==> config.mk <==
export PLATFORM = ihp-sg13g2
export DESIGN_NAME = booth_mul_seq
export DESIGN_NICKNAME = d
export VERILOG_FILES = /design/src/rtl/booth_mul_seq.sv
export SDC_FILE = /design/constraint.sdc
export NUM_CORES = 1
export LEC_CHECK = 0
export ABC_AREA = 1
export ABC_CLOCK_PERIOD_IN_PS = 4800
export BUFFER_PORTS_ARGS = -buffer_cell sg13g2_buf_1
export CAP_MARGIN = 25
export CORE_MARGIN = 17
export CORE_UTILIZATION = 25
export CTS_CLUSTER_DIAMETER = 60
export DETAILED_ROUTE_END_ITERATION = 6
export HOLD_SLACK_MARGIN = 0.05
export PLACE_DENSITY = 0.46
export SLEW_MARGIN = 40
export SYNTH_ARGS = -nofsm -noshare
export SYNTH_HDL_FRONTEND = slang
export SYNTH_SLANG_ARGS = --single-unit
==> constraint.sdc <==
create_clock -name clk -period 4.8 [get_ports clk]
set_input_delay 0.72 -clock clk [delete_from_list [all_inputs] [get_ports clk]]
set_output_delay 0.72 -clock clk [all_outputs]
set_load 0.01 [all_outputs]
==> src/rtl/booth_mul_seq.sv <==
`default_nettype none
// ============================================================================
// Module   : booth_mul_seq
// Purpose  : Sequential Booth multiplier for signed or unsigned WIDTH-bit
//            operands. It has valid/ready handshakes on both sides. It returns
//            the exact 2*WIDTH-bit product and a saturated fixed-point view of
//            that product.
// Revision : 1.0 - initial release
// ----------------------------------------------------------------------------
// Build option:
//   BOOTH_RADIX4_EN  defined   -> modified Booth radix-4. The loop runs
//                                 ceil((WIDTH+1)/2) iterations.
//                    undefined -> radix-2. The loop runs WIDTH+1 iterations.
//   Both builds give bit-identical results. Only the latency differs.
// ----------------------------------------------------------------------------
// Parameters:
//   WIDTH      operand width in bits (>=2)
//   FRAC_BITS  fractional bits per operand used for result_fx (0..WIDTH-1)
// Ports:
//   clk        in   1          clock, rising edge
//   reset      in   1          synchronous, active-high reset
//   in_valid   in   1          operands valid
//   in_ready   out  1          idle, operands can be accepted
//   in_signed  in   1          1: a,b two's complement; 0: unsigned
//   a          in   WIDTH      multiplicand
//   b          in   WIDTH      multiplier (Booth-scanned)
//   out_valid  out  1          product valid, held until accepted
//   out_ready  in   1          consumer accepts product
//   product    out  2*WIDTH    exact product a*b
//   result_fx  out  WIDTH      product >> FRAC_BITS, saturated to WIDTH bits
//   ovf        out  1          result_fx was saturated
//   busy       out  1          multiplication in progress
// ============================================================================
module booth_mul_seq #(
  parameter int WIDTH     = 8,
  parameter int FRAC_BITS = 0
) (
  input  logic                 clk,
  input  logic                 reset,
  input  logic                 in_valid,
  output logic                 in_ready,
  input  logic                 in_signed,
  input  logic [WIDTH-1:0]     a,
  input  logic [WIDTH-1:0]     b,
  output logic                 out_valid,
  input  logic                 out_ready,
  output logic [2*WIDTH-1:0]   product,
  output logic [WIDTH-1:0]     result_fx,
  output logic                 ovf,
  output logic                 busy
);

  // Operands are widened by one bit. This lets unsigned inputs go through
  // the same signed Booth datapath.
  localparam int W1 = WIDTH + 1;
`ifdef BOOTH_RADIX4_EN
  localparam int SHIFT = 2;
  localparam int ITERS = (W1 + 1) / 2;
  // One extra accumulator bit holds +-2M.
  localparam int AW    = W1 + 1;
`else
  localparam int SHIFT = 1;
  localparam int ITERS = W1;
  localparam int AW    = W1;
`endif
  // The multiplier register covers every bit the recoder scans. For radix-4
  // with an odd W1, this includes one extra sign bit.
  localparam int QW    = SHIFT * ITERS;
  localparam int FW    = AW + QW;
  localparam int CW    = $clog2(ITERS + 1);
  localparam logic [CW-1:0] ITERS_C = CW'(ITERS);

  typedef enum logic [1:0] {
    S_IDLE = 2'd0,
    S_RUN  = 2'd1,
    S_DONE = 2'd2
  } state_t;

  state_t               state_q,   state_d;
  logic [AW-1:0]        acc_q,     acc_d;     // A: high partial product
  logic [QW-1:0]        mplr_q,    mplr_d;    // Q: multiplier / low product
  logic                 q0_q,      q0_d;      // Q0: Booth history bit
  logic [AW-1:0]        mcand_q,   mcand_d;   // M: extended multiplicand
  logic                 sgn_q,     sgn_d;
  logic [CW-1:0]        cnt_q,     cnt_d;
  logic [2*WIDTH-1:0]   product_q, product_d;
  logic [WIDTH-1:0]     fx_q,      fx_d;
  logic                 ovf_q,     ovf_d;

  // --------------------------------------------------------------------------
  // Booth iteration datapath
  // --------------------------------------------------------------------------
  logic [AW-1:0]        addend_w;
  logic [AW-1:0]        acc_sum_w;
  logic [FW:0]          shifted_w;

  always_comb begin
    addend_w = '0;
`ifdef BOOTH_RADIX4_EN
    case ({mplr_q[1:0], q0_q})
      3'b001, 3'b010: addend_w = mcand_q;
      3'b011:         addend_w = mcand_q << 1;
      3'b100:         addend_w = '0 - (mcand_q << 1);
      3'b101, 3'b110: addend_w = '0 - mcand_q;
      default:        addend_w = '0;
    endcase
`else
    case ({mplr_q[0], q0_q})
      2'b01:   addend_w = mcand_q;
      2'b10:   addend_w = '0 - mcand_q;
      default: addend_w = '0;
    endcase
`endif
  end

  assign acc_sum_w = acc_q + addend_w;
  // Arithmetic shift of the whole {A,Q,Q0} chain
  assign shifted_w = $signed({acc_sum_w, mplr_q, q0_q}) >>> SHIFT;

  // --------------------------------------------------------------------------
  // Fixed-point view of the finished product
  // --------------------------------------------------------------------------
  // {A,Q} is a signed FW-bit value that is exact in both modes. Unsigned
  // products are non-negative, so an arithmetic shift gives the floor there too.
  logic [FW-1:0]        full_w;
  logic [FW-1:0]        fx_sh_w;
  logic [FW-WIDTH:0]    hi_w;
  logic [WIDTH-1:0]     fx_w;
  logic                 ovf_w;

  assign full_w  = {acc_q, mplr_q};
  assign fx_sh_w = $signed(full_w) >>> FRAC_BITS;
  assign hi_w    = fx_sh_w[FW-1:WIDTH-1];

  always_comb begin
    fx_w  = fx_sh_w[WIDTH-1:0];
    ovf_w = 1'b0;
    if (sgn_q) begin
      // The value fits only when all bits above the WIDTH-bit sign bit match it.
      if (!((&hi_w) || !(|hi_w))) begin
        ovf_w = 1'b1;
        fx_w  = fx_sh_w[FW-1] ? {1'b1, {(WIDTH-1){1'b0}}}
                              : {1'b0, {(WIDTH-1){1'b1}}};
      end
    end else begin
      if (|fx_sh_w[FW-1:WIDTH]) begin
        ovf_w = 1'b1;
        fx_w  = '1;
      end
    end
  end

  // --------------------------------------------------------------------------
  // Control: next state and datapath loads
  // --------------------------------------------------------------------------
  always_comb begin
    state_d   = state_q;
    acc_d     = acc_q;
    mplr_d    = mplr_q;
    q0_d      = q0_q;
    mcand_d   = mcand_q;
    sgn_d     = sgn_q;
    cnt_d     = cnt_q;
    product_d = product_q;
    fx_d      = fx_q;
    ovf_d     = ovf_q;

    case (state_q)
      S_IDLE: begin
        if (in_valid) begin
          state_d = S_RUN;
          sgn_d   = in_signed;
          mcand_d = {{(AW-WIDTH){in_signed & a[WIDTH-1]}}, a};
          mplr_d  = {{(QW-WIDTH){in_signed & b[WIDTH-1]}}, b};
          acc_d   = '0;
          q0_d    = 1'b0;
          cnt_d   = ITERS_C;
        end
      end
      S_RUN: begin
        if (cnt_q != '0) begin
          acc_d  = shifted_w[FW:QW+1];
          mplr_d = shifted_w[QW:1];
          q0_d   = shifted_w[0];
          cnt_d  = cnt_q - CW'(1);
        end else begin
          // Results are registered one cycle after the last iteration.
          // This keeps the saturation logic off the adder path.
          state_d   = S_DONE;
          product_d = full_w[2*WIDTH-1:0];
          fx_d      = fx_w;
          ovf_d     = ovf_w;
        end
      end
      S_DONE: begin
        if (out_ready) begin
          state_d = S_IDLE;
        end
      end
      default: begin
        state_d = S_IDLE;
      end
    endcase
  end

  always_ff @(posedge clk) begin
    if (reset) begin
      state_q   <= S_IDLE;
      acc_q     <= '0;
      mplr_q    <= '0;
      q0_q      <= 1'b0;
      mcand_q   <= '0;
      sgn_q     <= 1'b0;
      cnt_q     <= '0;
      product_q <= '0;
      fx_q      <= '0;
      ovf_q     <= 1'b0;
    end else begin
      state_q   <= state_d;
      acc_q     <= acc_d;
      mplr_q    <= mplr_d;
      q0_q      <= q0_d;
      mcand_q   <= mcand_d;
      sgn_q     <= sgn_d;
      cnt_q     <= cnt_d;
      product_q <= product_d;
      fx_q      <= fx_d;
      ovf_q     <= ovf_d;
    end
  end

  assign in_ready  = (state_q == S_IDLE);
  assign busy      = (state_q == S_RUN);
  assign out_valid = (state_q == S_DONE);
  assign product   = product_q;
  assign result_fx = fx_q;
  assign ovf       = ovf_q;

endmodule
`default_nettype wire

==> ihp-sg13g2_excerpts/config.mk <==
# From ihp-sg13g2/config.mk (excerpt)
# The design's config.mk overrides what is set with ?=.
export DONT_USE_CELLS += \
sg13g2_lgcp_1 \
sg13g2_sighold \
sg13g2_slgcp_1 \
sg13g2_dfrbp_2
export IO_PLACER_V ?= Metal2
export IO_PLACER_H ?= Metal3
export CORE_MARGIN ?= 17.5
export PLACE_DENSITY ?= 0.65
export MIN_ROUTING_LAYER    ?= Metal2
export MAX_ROUTING_LAYER    ?= Metal5
==> ihp-sg13g2_excerpts/tech.lef <==
# From ihp-sg13g2/lef/sg13g2_tech.lef (excerpt)
LAYER Metal2
  TYPE ROUTING ;
  DIRECTION VERTICAL ;
  PITCH 0.48 ;
  WIDTH 0.20 ;
END Metal2
LAYER Metal3
  TYPE ROUTING ;
  DIRECTION HORIZONTAL ;
  PITCH 0.42 ;
  WIDTH 0.20 ;
END Metal3
LAYER Metal4
  TYPE ROUTING ;
  DIRECTION VERTICAL ;
  PITCH 0.48 ;
  WIDTH 0.20 ;
END Metal4
LAYER Metal5
  TYPE ROUTING ;
  DIRECTION HORIZONTAL ;
  PITCH 0.42 ;
  WIDTH 0.20 ;
END Metal5
# From ihp-sg13g2/lef/sg13g2_stdcell.lef (excerpt)
SITE CoreSite
  CLASS CORE ;
  SIZE 0.48 BY 3.78 ;
END CoreSite
==> ihp-sg13g2_excerpts/setRC.tcl <==
# From ihp-sg13g2/setRC.tcl (excerpt)
# Resistance in kohm and capacitance in pF, per um of wire. Final timing uses extracted values instead.
set_layer_rc -layer Metal2 -resistance 2.53519E-03 -capacitance 1.69121E-04
set_layer_rc -layer Metal3 -resistance 1.54329E-03 -capacitance 1.82832E-04
set_layer_rc -layer Metal4 -resistance 6.31424E-04 -capacitance 1.66454E-04
set_layer_rc -layer Metal5 -resistance 6.84051E-04 -capacitance 8.57431E-05
set_wire_rc -signal -resistance 2.07259E-03 -capacitance 1.73072E-04
set_wire_rc -clock -resistance 2.48603E-03 -capacitance 1.44812E-04
==> ihp-sg13g2_excerpts/cells.lib <==
/* An excerpt, not the whole library; the values are those that the flow read. Cells: for some kinds
   of gate, the type with the most instances after synthesis. Some cells of the worst setup path
   after synthesis are included. Delay tables are given for some arcs of that path, cut to the rows
   and columns near its slews and loads. Where several tables fit an arc's edges, the slowest sets
   its delay; tables that set no delay on this path are left out. Other cells, attributes and tables
   are omitted. */
/* ihp-sg13g2/lib/sg13g2_stdcell_typ_1p20V_25C.lib */
library (sg13g2_stdcell_typ_1p20V_25C) {
  delay_model : table_lookup;
  capacitive_load_unit (1,pf);
  leakage_power_unit : "1pW";
  time_unit : "1ns";
  voltage_unit : "1V";
  nom_temperature : 25;
  nom_voltage : 1.2;
  operating_conditions (sg13g2_stdcell_typ_1p20V_25C) {
    process : 1;
    temperature : 25;
    voltage : 1.2;
  }
  lu_table_template (TIMING_DELAY_7x7ds1) {
    variable_1 : input_net_transition;
    variable_2 : total_output_net_capacitance;
  }
  cell (sg13g2_a21oi_1) {
    area : 9.072;
    cell_leakage_power : 114.477;
    pin (Y) {
      direction : "output";
      function : "!((A1*A2)+B1)";
      timing () {
        related_pin : "A1";
        timing_sense : negative_unate;
        timing_type : combinational;
        cell_rise (TIMING_DELAY_7x7ds1) {
          index_1 ("0.0186, 0.0966, 0.174");
          index_2 ("0.001, 0.0234");
          values ( \
            "0.0469102, 0.178703", \
            "0.0726478, 0.211162", \
            "0.0867366, 0.238452" \
          );
        }
      }
    }
    pin (A1) {
      direction : "input";
      capacitance : 0.00301392;
    }
    pin (A2) {
      direction : "input";
      capacitance : 0.00304949;
    }
    pin (B1) {
      direction : "input";
      capacitance : 0.00287829;
    }
  }
  cell (sg13g2_dfrbpq_1) {
    area : 48.9888;
    cell_leakage_power : 510.516;
    pin (Q) {
      direction : "output";
      function : "IQ";
    }
    pin (CLK) {
      direction : "input";
      capacitance : 0.00276968;
    }
    pin (D) {
      direction : "input";
      capacitance : 0.00141962;
    }
    pin (RESET_B) {
      direction : "input";
      capacitance : 0.00508666;
    }
    ff (IQ,IQN) {
      clear : "RESET_B'";
      clocked_on : "CLK";
      next_state : "D";
    }
  }
  cell (sg13g2_inv_1) {
    area : 5.4432;
    cell_leakage_power : 63.0032;
    pin (Y) {
      direction : "output";
      function : "!(A)";
    }
    pin (A) {
      direction : "input";
      capacitance : 0.00286745;
    }
  }
  cell (sg13g2_nand2_1) {
    area : 7.2576;
    cell_leakage_power : 81.2456;
    pin (Y) {
      direction : "output";
      function : "!(A*B)";
    }
    pin (A) {
      direction : "input";
      capacitance : 0.00288593;
    }
    pin (B) {
      direction : "input";
      capacitance : 0.00297812;
    }
  }
  cell (sg13g2_nand3_1) {
    area : 9.072;
    pin (Y) {
      direction : "output";
      function : "!(A*B*C)";
      timing () {
        related_pin : "A";
        timing_sense : negative_unate;
        timing_type : combinational;
        cell_rise (TIMING_DELAY_7x7ds1) {
          index_1 ("0.0186, 0.0966");
          index_2 ("0.001, 0.0234, 0.039");
          values ( \
            "0.0256186, 0.0893872, 0.132626", \
            "0.0492942, 0.132368, 0.176997" \
          );
        }
      }
    }
    pin (A) {
      direction : "input";
      capacitance : 0.00287977;
    }
    pin (B) {
      direction : "input";
      capacitance : 0.00300949;
    }
    pin (C) {
      direction : "input";
      capacitance : 0.00297917;
    }
  }
  cell (sg13g2_o21ai_1) {
    area : 9.072;
    cell_leakage_power : 126.64;
    pin (Y) {
      direction : "output";
      function : "!((A1+A2)*B1)";
      timing () {
        related_pin : "A1";
        timing_sense : negative_unate;
        timing_type : combinational;
        cell_rise (TIMING_DELAY_7x7ds1) {
          index_1 ("0.0186, 0.0966, 0.174");
          index_2 ("0.001, 0.0234");
          values ( \
            "0.0668415, 0.223627", \
            "0.0953483, 0.256032", \
            "0.113884, 0.283765" \
          );
        }
      }
    }
    pin (A1) {
      direction : "input";
      capacitance : 0.00337155;
    }
    pin (A2) {
      direction : "input";
      capacitance : 0.0033406;
    }
    pin (B1) {
      direction : "input";
      capacitance : 0.00320963;
    }
  }
  cell (sg13g2_xor2_1) {
    area : 14.5152;
    pin (X) {
      direction : "output";
      function : "(A^B)";
      timing () {
        related_pin : "B";
        timing_sense : positive_unate;
        timing_type : combinational;
        when : "!A";
        cell_rise (TIMING_DELAY_7x7ds1) {
          index_1 ("0.0186, 0.0966, 0.174");
          index_2 ("0.001, 0.0234");
          values ( \
            "0.0748588, 0.203347", \
            "0.106176, 0.236836", \
            "0.127468, 0.258204" \
          );
        }
      }
    }
    pin (A) {
      direction : "input";
      capacitance : 0.00574527;
    }
    pin (B) {
      direction : "input";
      capacitance : 0.00513561;
    }
  }
}
Word-level counts from Yosys, hierarchy flattened
Cells that the tools add are included.
Widths: inputs -> output; s select.
{"block": "op_classes", "addsub": 3, "eq_ne": 8, "mux": 24, "bitwise_logic": 3, "n_reduce_logical": 12}
{"operator": "$pmux 9 s2", "n": 3}
{"operator": "$mux 9", "n": 4}
{"operator": "$mux 8", "n": 4}
{"operator": "$reduce_and 11->1", "n": 1}
{"operator": "$reduce_or 11->1", "n": 1}
{"operator": "$reduce_or 10->1", "n": 1}
{"operator": "$add 9x9->9", "n": 1}
{"operator": "$sub 1x9->9 const A", "n": 1}
{"operator": "$mux 4", "n": 2}
{"operator": "$pmux 4 s2", "n": 1}
{"operator": "$mux 2", "n": 3}
{"operator": "$pmux 2 s3", "n": 1}
{"operator": "$reduce_and 3->1", "n": 2}
{"operator": "$mux 1", "n": 5}
{"operator": "$eq 2x1->1 const B", "n": 2}
{"operator": "$eq 2x2->1 const B", "n": 2}
{"operator": "$ne 2x1->1 const B", "n": 2}
{"operator": "$ne 2x2->1 const B", "n": 2}
{"operator": "$reduce_and 2->1", "n": 2}
{"operator": "$reduce_bool 4->1", "n": 1}
{"operator": "$sub 4x1->4 const B", "n": 1}
{"operator": "$and 1x1->1", "n": 2}
{"operator": "$logic_not 2->1", "n": 1}
{"operator": "$pmux 1 s2", "n": 1}
{"operator": "other kinds (4)", "n": 4}
{"block": "totals", "ff_bits": 60, "input_bits": 21, "output_inout_bits": 28, "elab_cells": 60}

Logic depth before layout (Yosys ltp)
{"block": "depth", "depth_word": 5, "depth_mapped": 22, "mapped_depth_nobuf": 22}

Worst setup path before layout
No wires, ideal clock.
{"block": "synth_timing", "path_kind": "register to register", "start": "register q0_q", "end": "register acc_q[7]", "arrival_time_ns": 1.530, "t_required_ns": 4.675, "path_slack_ns": 3.145, "path_stages_with_launch": 19, "path_buffers": 1, "path_cell_list": "dfrbpq_1 xor2_1 buf_8 nand3_1 o21ai_1 nand2_2 nand2_2 nand2_2 nand2_2 nand2_2 nand2_2 nand2_2 nand2_2 nand2_2 nand2_2 nand2_2 nand3_1 nand3_1 a21oi_1"}
{"block": "synth_between", "elab_chain_cells": 5, "word_cells_on_any_way": 6, "classes_between": "add/sub: 1; eq/ne: 2; mux: 3"}
{"element": "from (decl)", "line_no": "82", "rtl": "logic q0_q, q0_d;"}
{"element": "from (signal assigned)", "line_no": "222", "rtl": "q0_q <= q0_d;"}
{"element": "$eq 2x2->1 or $eq 2x1->1 (tied branches)", "line_no": "108", "rtl": "case ({mplr_q[0], q0_q})"}
{"element": "$pmux 9 s2 (*)", "line_no": "108"}
{"element": "$add 9x9->9 (*)", "line_no": "116", "rtl": "assign acc_sum_w = acc_q + addend_w;"}
{"element": "$mux 9 (*)", "line_no": "181", "rtl": "if (cnt_q != '0) begin"}
{"element": "$pmux 9 s2 (*)", "line_no": "168", "rtl": "case (state_q)"}
{"element": "to (signal assigned)", "line_no": "209", "rtl": "acc_q <= '0;"}
{"element": "to (signal assigned)", "line_no": "220", "rtl": "acc_q <= acc_d;"}
{"element": "to (decl)", "line_no": "80", "rtl": "logic [AW-1:0] acc_q, acc_d;"}
Mark *: on every way between the ends. The rest lies on a longest branch, timed or not. The select of a mux whose other input is x is not followed.
A chain may end at the register's enable or synchronous reset.

Worst setup path after layout
{"block": "layout_timing", "start": "register mplr_q[0]", "end": "register acc_q[7]"}
{"block": "layout_between", "elab_chain_cells": 5, "word_cells_on_any_way": 6, "classes_between": "add/sub: 1; eq/ne: 2; mux: 3"}
{"element": "from (decl)", "line_no": "81", "rtl": "logic [QW-1:0] mplr_q, mplr_d;"}
{"element": "from (signal assigned)", "line_no": "221", "rtl": "mplr_q <= mplr_d;"}
{"element": "$eq 2x2->1 or $eq 2x1->1 (tied branches)", "line_no": "108"}
{"element": "$pmux 9 s2 (*)", "line_no": "108"}
{"element": "$add 9x9->9 (*)", "line_no": "116"}
{"element": "$mux 9 (*)", "line_no": "181"}
{"element": "$pmux 9 s2 (*)", "line_no": "168"}
Marks and branches as above.

The excerpt's cells in the synthesized netlist
{"cell_type": "a21oi_1", "n": 80, "total_area_um2": 725.8}
{"cell_type": "dfrbpq_1", "n": 59, "total_area_um2": 2890.3}
{"cell_type": "o21ai_1", "n": 54, "total_area_um2": 489.9}
{"cell_type": "inv_1", "n": 39, "total_area_um2": 212.3}
{"cell_type": "nand2_1", "n": 35, "total_area_um2": 254.0}
{"cell_type": "nand3_1", "n": 15, "total_area_um2": 136.1}
{"cell_type": "xor2_1", "n": 1, "total_area_um2": 14.5}
{"cell_type": "types not in the excerpt (13)", "n": 86, "total_area_um2": 823.7}
{"cell_type": "total", "n": 369, "total_area_um2": 5546.6}

Cell delays on the worst setup path before layout
No wires, ideal clock.
{"block": "synth_launch", "path_kind": "register to register", "launch_clk_at_ns": 0.0000}
{"cell_type": "dfrbpq_1", "pins": "CLK -> Q", "edge_in_out": "rise -> rise", "in_slew_ns": 0.0000, "fanout": 8, "output_load_pF": 0.0258, "arc_delay_ns": 0.2190}
{"cell_type": "xor2_1", "pins": "B -> X", "edge_in_out": "rise -> rise", "in_slew_ns": 0.1126, "fanout": 3, "output_load_pF": 0.0139, "arc_delay_ns": 0.1860}
{"cell_type": "buf_8", "pins": "A -> X", "edge_in_out": "rise -> rise", "in_slew_ns": 0.1443, "fanout": 10, "output_load_pF": 0.0310, "arc_delay_ns": 0.1210}
{"cell_type": "nand3_1", "pins": "A -> Y", "edge_in_out": "rise -> fall", "in_slew_ns": 0.0345, "fanout": 4, "output_load_pF": 0.0122, "arc_delay_ns": 0.1183}
{"cell_type": "o21ai_1", "pins": "A1 -> Y", "edge_in_out": "fall -> rise", "in_slew_ns": 0.1251, "fanout": 3, "output_load_pF": 0.0122, "arc_delay_ns": 0.1842}
{"cell_type": "nand2_2", "pins": "A -> Y", "edge_in_out": "rise -> fall", "in_slew_ns": 0.1606, "fanout": 1, "output_load_pF": 0.0055, "arc_delay_ns": 0.0723}
{"cell_type": "nand2_2", "pins": "A -> Y", "edge_in_out": "fall -> rise", "in_slew_ns": 0.0528, "fanout": 3, "output_load_pF": 0.0122, "arc_delay_ns": 0.0474}
{"cell_type": "nand2_2", "pins": "A -> Y", "edge_in_out": "rise -> fall", "in_slew_ns": 0.0419, "fanout": 1, "output_load_pF": 0.0055, "arc_delay_ns": 0.0445}
{"cell_type": "nand2_2", "pins": "A -> Y", "edge_in_out": "fall -> rise", "in_slew_ns": 0.0404, "fanout": 3, "output_load_pF": 0.0122, "arc_delay_ns": 0.0435}
{"cell_type": "nand2_2", "pins": "A -> Y", "edge_in_out": "rise -> fall", "in_slew_ns": 0.0520, "fanout": 1, "output_load_pF": 0.0055, "arc_delay_ns": 0.0475}
{"cell_type": "nand2_2", "pins": "A -> Y", "edge_in_out": "fall -> rise", "in_slew_ns": 0.0404, "fanout": 3, "output_load_pF": 0.0122, "arc_delay_ns": 0.0435}
{"cell_type": "nand2_2", "pins": "A -> Y", "edge_in_out": "rise -> fall", "in_slew_ns": 0.0519, "fanout": 1, "output_load_pF": 0.0055, "arc_delay_ns": 0.0474}
{"cell_type": "nand2_2", "pins": "A -> Y", "edge_in_out": "fall -> rise", "in_slew_ns": 0.0404, "fanout": 2, "output_load_pF": 0.0092, "arc_delay_ns": 0.0387}
{"cell_type": "nand2_2", "pins": "A -> Y", "edge_in_out": "rise -> fall", "in_slew_ns": 0.0465, "fanout": 2, "output_load_pF": 0.0084, "arc_delay_ns": 0.0527}
{"cell_type": "nand2_2", "pins": "A -> Y", "edge_in_out": "fall -> rise", "in_slew_ns": 0.0472, "fanout": 3, "output_load_pF": 0.0121, "arc_delay_ns": 0.0455}
{"cell_type": "nand2_2", "pins": "A -> Y", "edge_in_out": "rise -> fall", "in_slew_ns": 0.0438, "fanout": 2, "output_load_pF": 0.0057, "arc_delay_ns": 0.0455}
{"cell_type": "nand3_1", "pins": "A -> Y", "edge_in_out": "fall -> rise", "in_slew_ns": 0.0429, "fanout": 1, "output_load_pF": 0.0031, "arc_delay_ns": 0.0396}
{"cell_type": "nand3_1", "pins": "B -> Y", "edge_in_out": "rise -> fall", "in_slew_ns": 0.0401, "fanout": 1, "output_load_pF": 0.0030, "arc_delay_ns": 0.0730}
{"cell_type": "a21oi_1", "pins": "A1 -> Y", "edge_in_out": "fall -> rise", "in_slew_ns": 0.0529, "fanout": 1, "output_load_pF": 0.0014, "arc_delay_ns": 0.0607}
{"block": "synth_capture", "arrival_time_ns": 1.5302, "t_required_ns": 4.6754, "path_slack_ns": 3.1453}

==> reports/metrics.json <==
{
  "status": {
    "outcome": "finished with violations",
    "violations": "max-fanout violations"
  },
  "floorplan": {
    "die_width_um": 183,
    "floorplan.die.height_um": 183,
    "tap_count": 0,
    "placement_rows": 38,
    "fp.dieArea_um2": 33500,
    "io-pin-count": 49,
    "coreArea_um2": 21300,
    "start_util_pct": 26.0
  },
  "placed_design": {
    "placed_cells": 481,
    "numPortBuffers": 48,
    "globalplace.congestion": 0.477,
    "dp.final_hpwl_um": 8770
  },
  "routing": {
    "via_count": 2666,
    "detail-route-antenna-nets": 0,
    "drt_first_pass_iters": 4,
    "detail_route.wl_per_cell_um": 22.4,
    "drcViolationCount": 0,
    "detail_route.vias_per_cell": 5.30,
    "initialDrtViolationCount": 86,
    "postRouteWirelength_um": 11300
  },
  "sta": {
    "max-slew-margin-rel_pct": 79.1,
    "report.final.hold_viol_count": 0,
    "tns_setup_ps": 0,
    "max_slew.worst_pin.slew_ps": 524,
    "setup_viol": 0,
    "hold_ws_ps": 285,
    "finalClockSkew_ps": 13.5,
    "fin_crit_ps": 1920,
    "maximum_clock_rate_mhz": 520,
    "layout_worst_path_cycle_share_pct": 40.1,
    "number_of_max_fanout_violations_in_the_final_report": 1,
    "rsz_0062_raised_after_global_routing": "false",
    "slew_viol_final": 0
  },
  "worst_setup_path": {
    "worst_case_register_to_register_setup_slack_ps": 2880,
    "critical_path.cell_chain": "xor2_1 -> nand3_1 -> o21ai_1 -> nand2_2 -> nand2_2 -> nand2_2 -> nand2_2 -> nand2_2 -> nand2_2 -> nand2_2 -> nand2_2 -> nand2_2 -> nand2_2 -> nand2_2 -> nand3_1 -> nand3_1 -> a21oi_1",
    "regToRegStartpoint": "mplr_q[0]",
    "critical_path.endpoint": "acc_q[7]",
    "cp_slowest_stage_delay_ps": 290,
    "path_depth_of_the_worst_reg2reg_path": 17,
    "cp-startpoint": "mplr_q[0]",
    "critPathRequiredTime_ps": 4960,
    "cp.arrival_ps": 2080,
    "number_of_buffers_and_inverters_on_the_critical_path": 0,
    "cp_dominant_cell_by_count": "sg13g2_nand2_2",
    "critical_path_class": "flip-flop to flip-flop",
    "setup.worst_path.end_class": "flip-flop",
    "crit-reg2reg-capture": "acc_q[7]",
    "critical_path_cell_count": 17,
    "path_delay_family": "simple AND/OR/NAND/NOR gates",
    "critPathSlowestCell": "sg13g2_xor2_1",
    "worstSetupStartpointType": "flip-flop",
    "path_max_fanout": 7
  },
  "cts": {
    "clock_pin_slew_worst_setup_and_hold_paths_ps": 30,
    "ctsHoldBuffers": 0,
    "htree_levels": 4,
    "cts_post_setup_buffers_inserted": 0,
    "post_cts_resize_count": 0,
    "clock_sink_count": 59,
    "cts-root-to-sink-buffers": 2,
    "tritoncts": "built",
    "ctsRootBufferMaster": "sg13g2_buf_8",
    "cts_made_buffers": 17,
    "insertion_delay_ps": 300
  },
  "global_route": {
    "via_count_of_the_first_global_routing_pass": 2837,
    "grt_pass1_wl_um": 18200,
    "global_route.overflow_total": 0,
    "globalRouteTotalUtil_pct": 4.85,
    "largest_net_degree_at_the_start_of_global_routing": 17,
    "antenna_found_initial": 0
  },
  "logic_synthesis": {
    "netlist_instances": 369,
    "yosysTopAreaCellShare_pct": 52.1,
    "average_footprint_of_a_synthesized_cell_um2": 15.0,
    "ys_types": 20,
    "synthesis_stage_register_bit_count": 59,
    "synth_area_leader_cell": "sg13g2_dfrbpq_1",
    "syn-cell-area_um2": 5550,
    "synth_sequential_area_ratio_pct": 52.1,
    "count_of_yosys_warnings_during_synthesis": 1,
    "dominantRegCellSynth": "sg13g2_dfrbpq_1",
    "post_synth_main_area_contributors": "sg13g2_dfrbpq_1 52%, sg13g2_a21oi_1 13%, sg13g2_o21ai_1 8.8%"
  },
  "final_layout": {
    "layout.cells.non_filler": 503,
    "n_antenna_cell": 0,
    "n_fill_cell": 1446,
    "layout.core_utilization_pct": 33.4,
    "finalNetCount": 521,
    "area.growth.synth_to_final_pct": 28.4,
    "seq_area_um2": 2890,
    "final_layout_size_suffix_gt1_share_pct": 5.77,
    "multi_input_logic_area_um2": 2290
  },
  "run": {
    "timing.max_cap.violations": 0
  },
  "pwr": {
    "total_power_w": 0.00163,
    "p_leak_nw": 912,
    "powerDensity_nw_per_um2": 229,
    "vdd_ir_drop_max_mv": 1.79
  },
  "hold_path": {
    "min-delay-path-class": "flip-flop to flip-flop",
    "min_delay_path_depth": 2
  }
}
[registers in the layout, summed over array words and instances (netlist names)]
name and count:
product 16, mcand_q 9, mplr_q 9, acc_q 8
result_fx 8, cnt_q 4, state_q 2, ovf 1
q0_q 1, sgn_q 1
[worst register-to-register path: stages, from the launching register on]
cell and delay, ps:
sg13g2_dfrbpq_1 260, sg13g2_xor2_1 290, sg13g2_nand3_1 210, sg13g2_o21ai_1 230
sg13g2_nand2_2 80, sg13g2_nand2_2 50, sg13g2_nand2_2 50, sg13g2_nand2_2 50
sg13g2_nand2_2 50, sg13g2_nand2_2 50, sg13g2_nand2_2 50, sg13g2_nand2_2 50
sg13g2_nand2_2 60, sg13g2_nand2_2 60, sg13g2_nand2_2 50, sg13g2_nand3_1 50
sg13g2_nand3_1 80, sg13g2_a21oi_1 70
[cell usage after synthesis (4+ instances only)]
cell type	count
sg13g2_o21ai_1	54
sg13g2_nand3_1	15
sg13g2_xnor2_1	8
sg13g2_dfrbpq_1	59
sg13g2_nor3_1	4
sg13g2_a21o_1	5
sg13g2_inv_1	39
sg13g2_nand2_2	11
sg13g2_nor2b_1	14
sg13g2_a21oi_1	80
sg13g2_buf_1	16
sg13g2_nand2_1	35
sg13g2_nor2_1	15
sg13g2_nand2b_1	6
[layer usage]
layer	share of wire, %	routed length (µm)	vias to the layer above	global-route usage (%)
Metal1	-	-	1492	-
Metal2	54	6060	1142	12.0
Metal3	44	5010	32	7.83
Metal4	1.9	217	0	0.0536
Metal5	0	0	-	0
[cells by family (layout without fill, tap and decap cells)]
| logic type | after synthesis | after routing | synth area share (%) |
|---|---|---|---|
| buffers and inverters | 57 | 133 | 6.48 |
| XOR/XNOR | 9 | 9 | 2.36 |
| other | 1 | 59 | 0.131 |
| AND/OR/NAND/NOR | 104 | 104 | 15.9 |
| AO/OA/AOI/OAI | 139 | 139 | 23.1 |
| flip-flops | 59 | 59 | 52.1 |
[how the worst min path moves through the flow]
stage | end | start | slack (ps)
final | product[8] | product[8] | 290
after global routing | product[0] | product[0] | 300
after CTS | product[7] | product[7] | 290
after detailed placement | product[7] | product[7] | 280
after global placement | product[1] | product[1] | 280
after floorplan | cnt_q[1] | cnt_q[1] | 280
[area by class of cell]
cell class,count,area share [%]
Sequential cell,59,40.6
Multi-Input combinational cell,252,32.2
Clock buffer,17,10.5
Timing Repair Buffer,71,7.24
Tie cell,59,6.01
Inverter,40,3.08
Clock inverter,5,0.382
[where the power goes]
group | switching, W | internal, W
Clock | 0.000192 | 0.000501
Combinational | 0.000119 | 0.0000627
Sequential | 0.0000247 | 0.000731
Total | 0.000336 | 0.00129
[layout by cell type, fill, tap and decap left out, drive strengths merged]
| cell | netlist | layout |
|---|---|---|
| xnor2 | 8 | 8 |
| a21oi | 80 | 80 |
| nor4 | 2 | 2 |
| a21o | 5 | 5 |
| dfrbpq | 59 | 59 |
| buf | 17 | 88 |
| nand3 | 15 | 15 |
| nand2b | 6 | 6 |
| nand4 | 2 | 2 |
| nor3 | 4 | 4 |
| inv | 40 | 45 |
| nor2 | 15 | 15 |
| xor2 | 1 | 1 |
| o21ai | 54 | 54 |
| nor2b | 14 | 14 |
| tiehi | 1 | 59 |
| nand2 | 46 | 46 |
[metrics by stage]
step,cell area [µm²],worst slack [ps]
floorplan,5970,3150
global placement,6340,2790
detailed placement,6340,2840
CTS,7120,2840
global route,7120,2630
finish,7120,2880
Power figures use the tool's default switching activity.
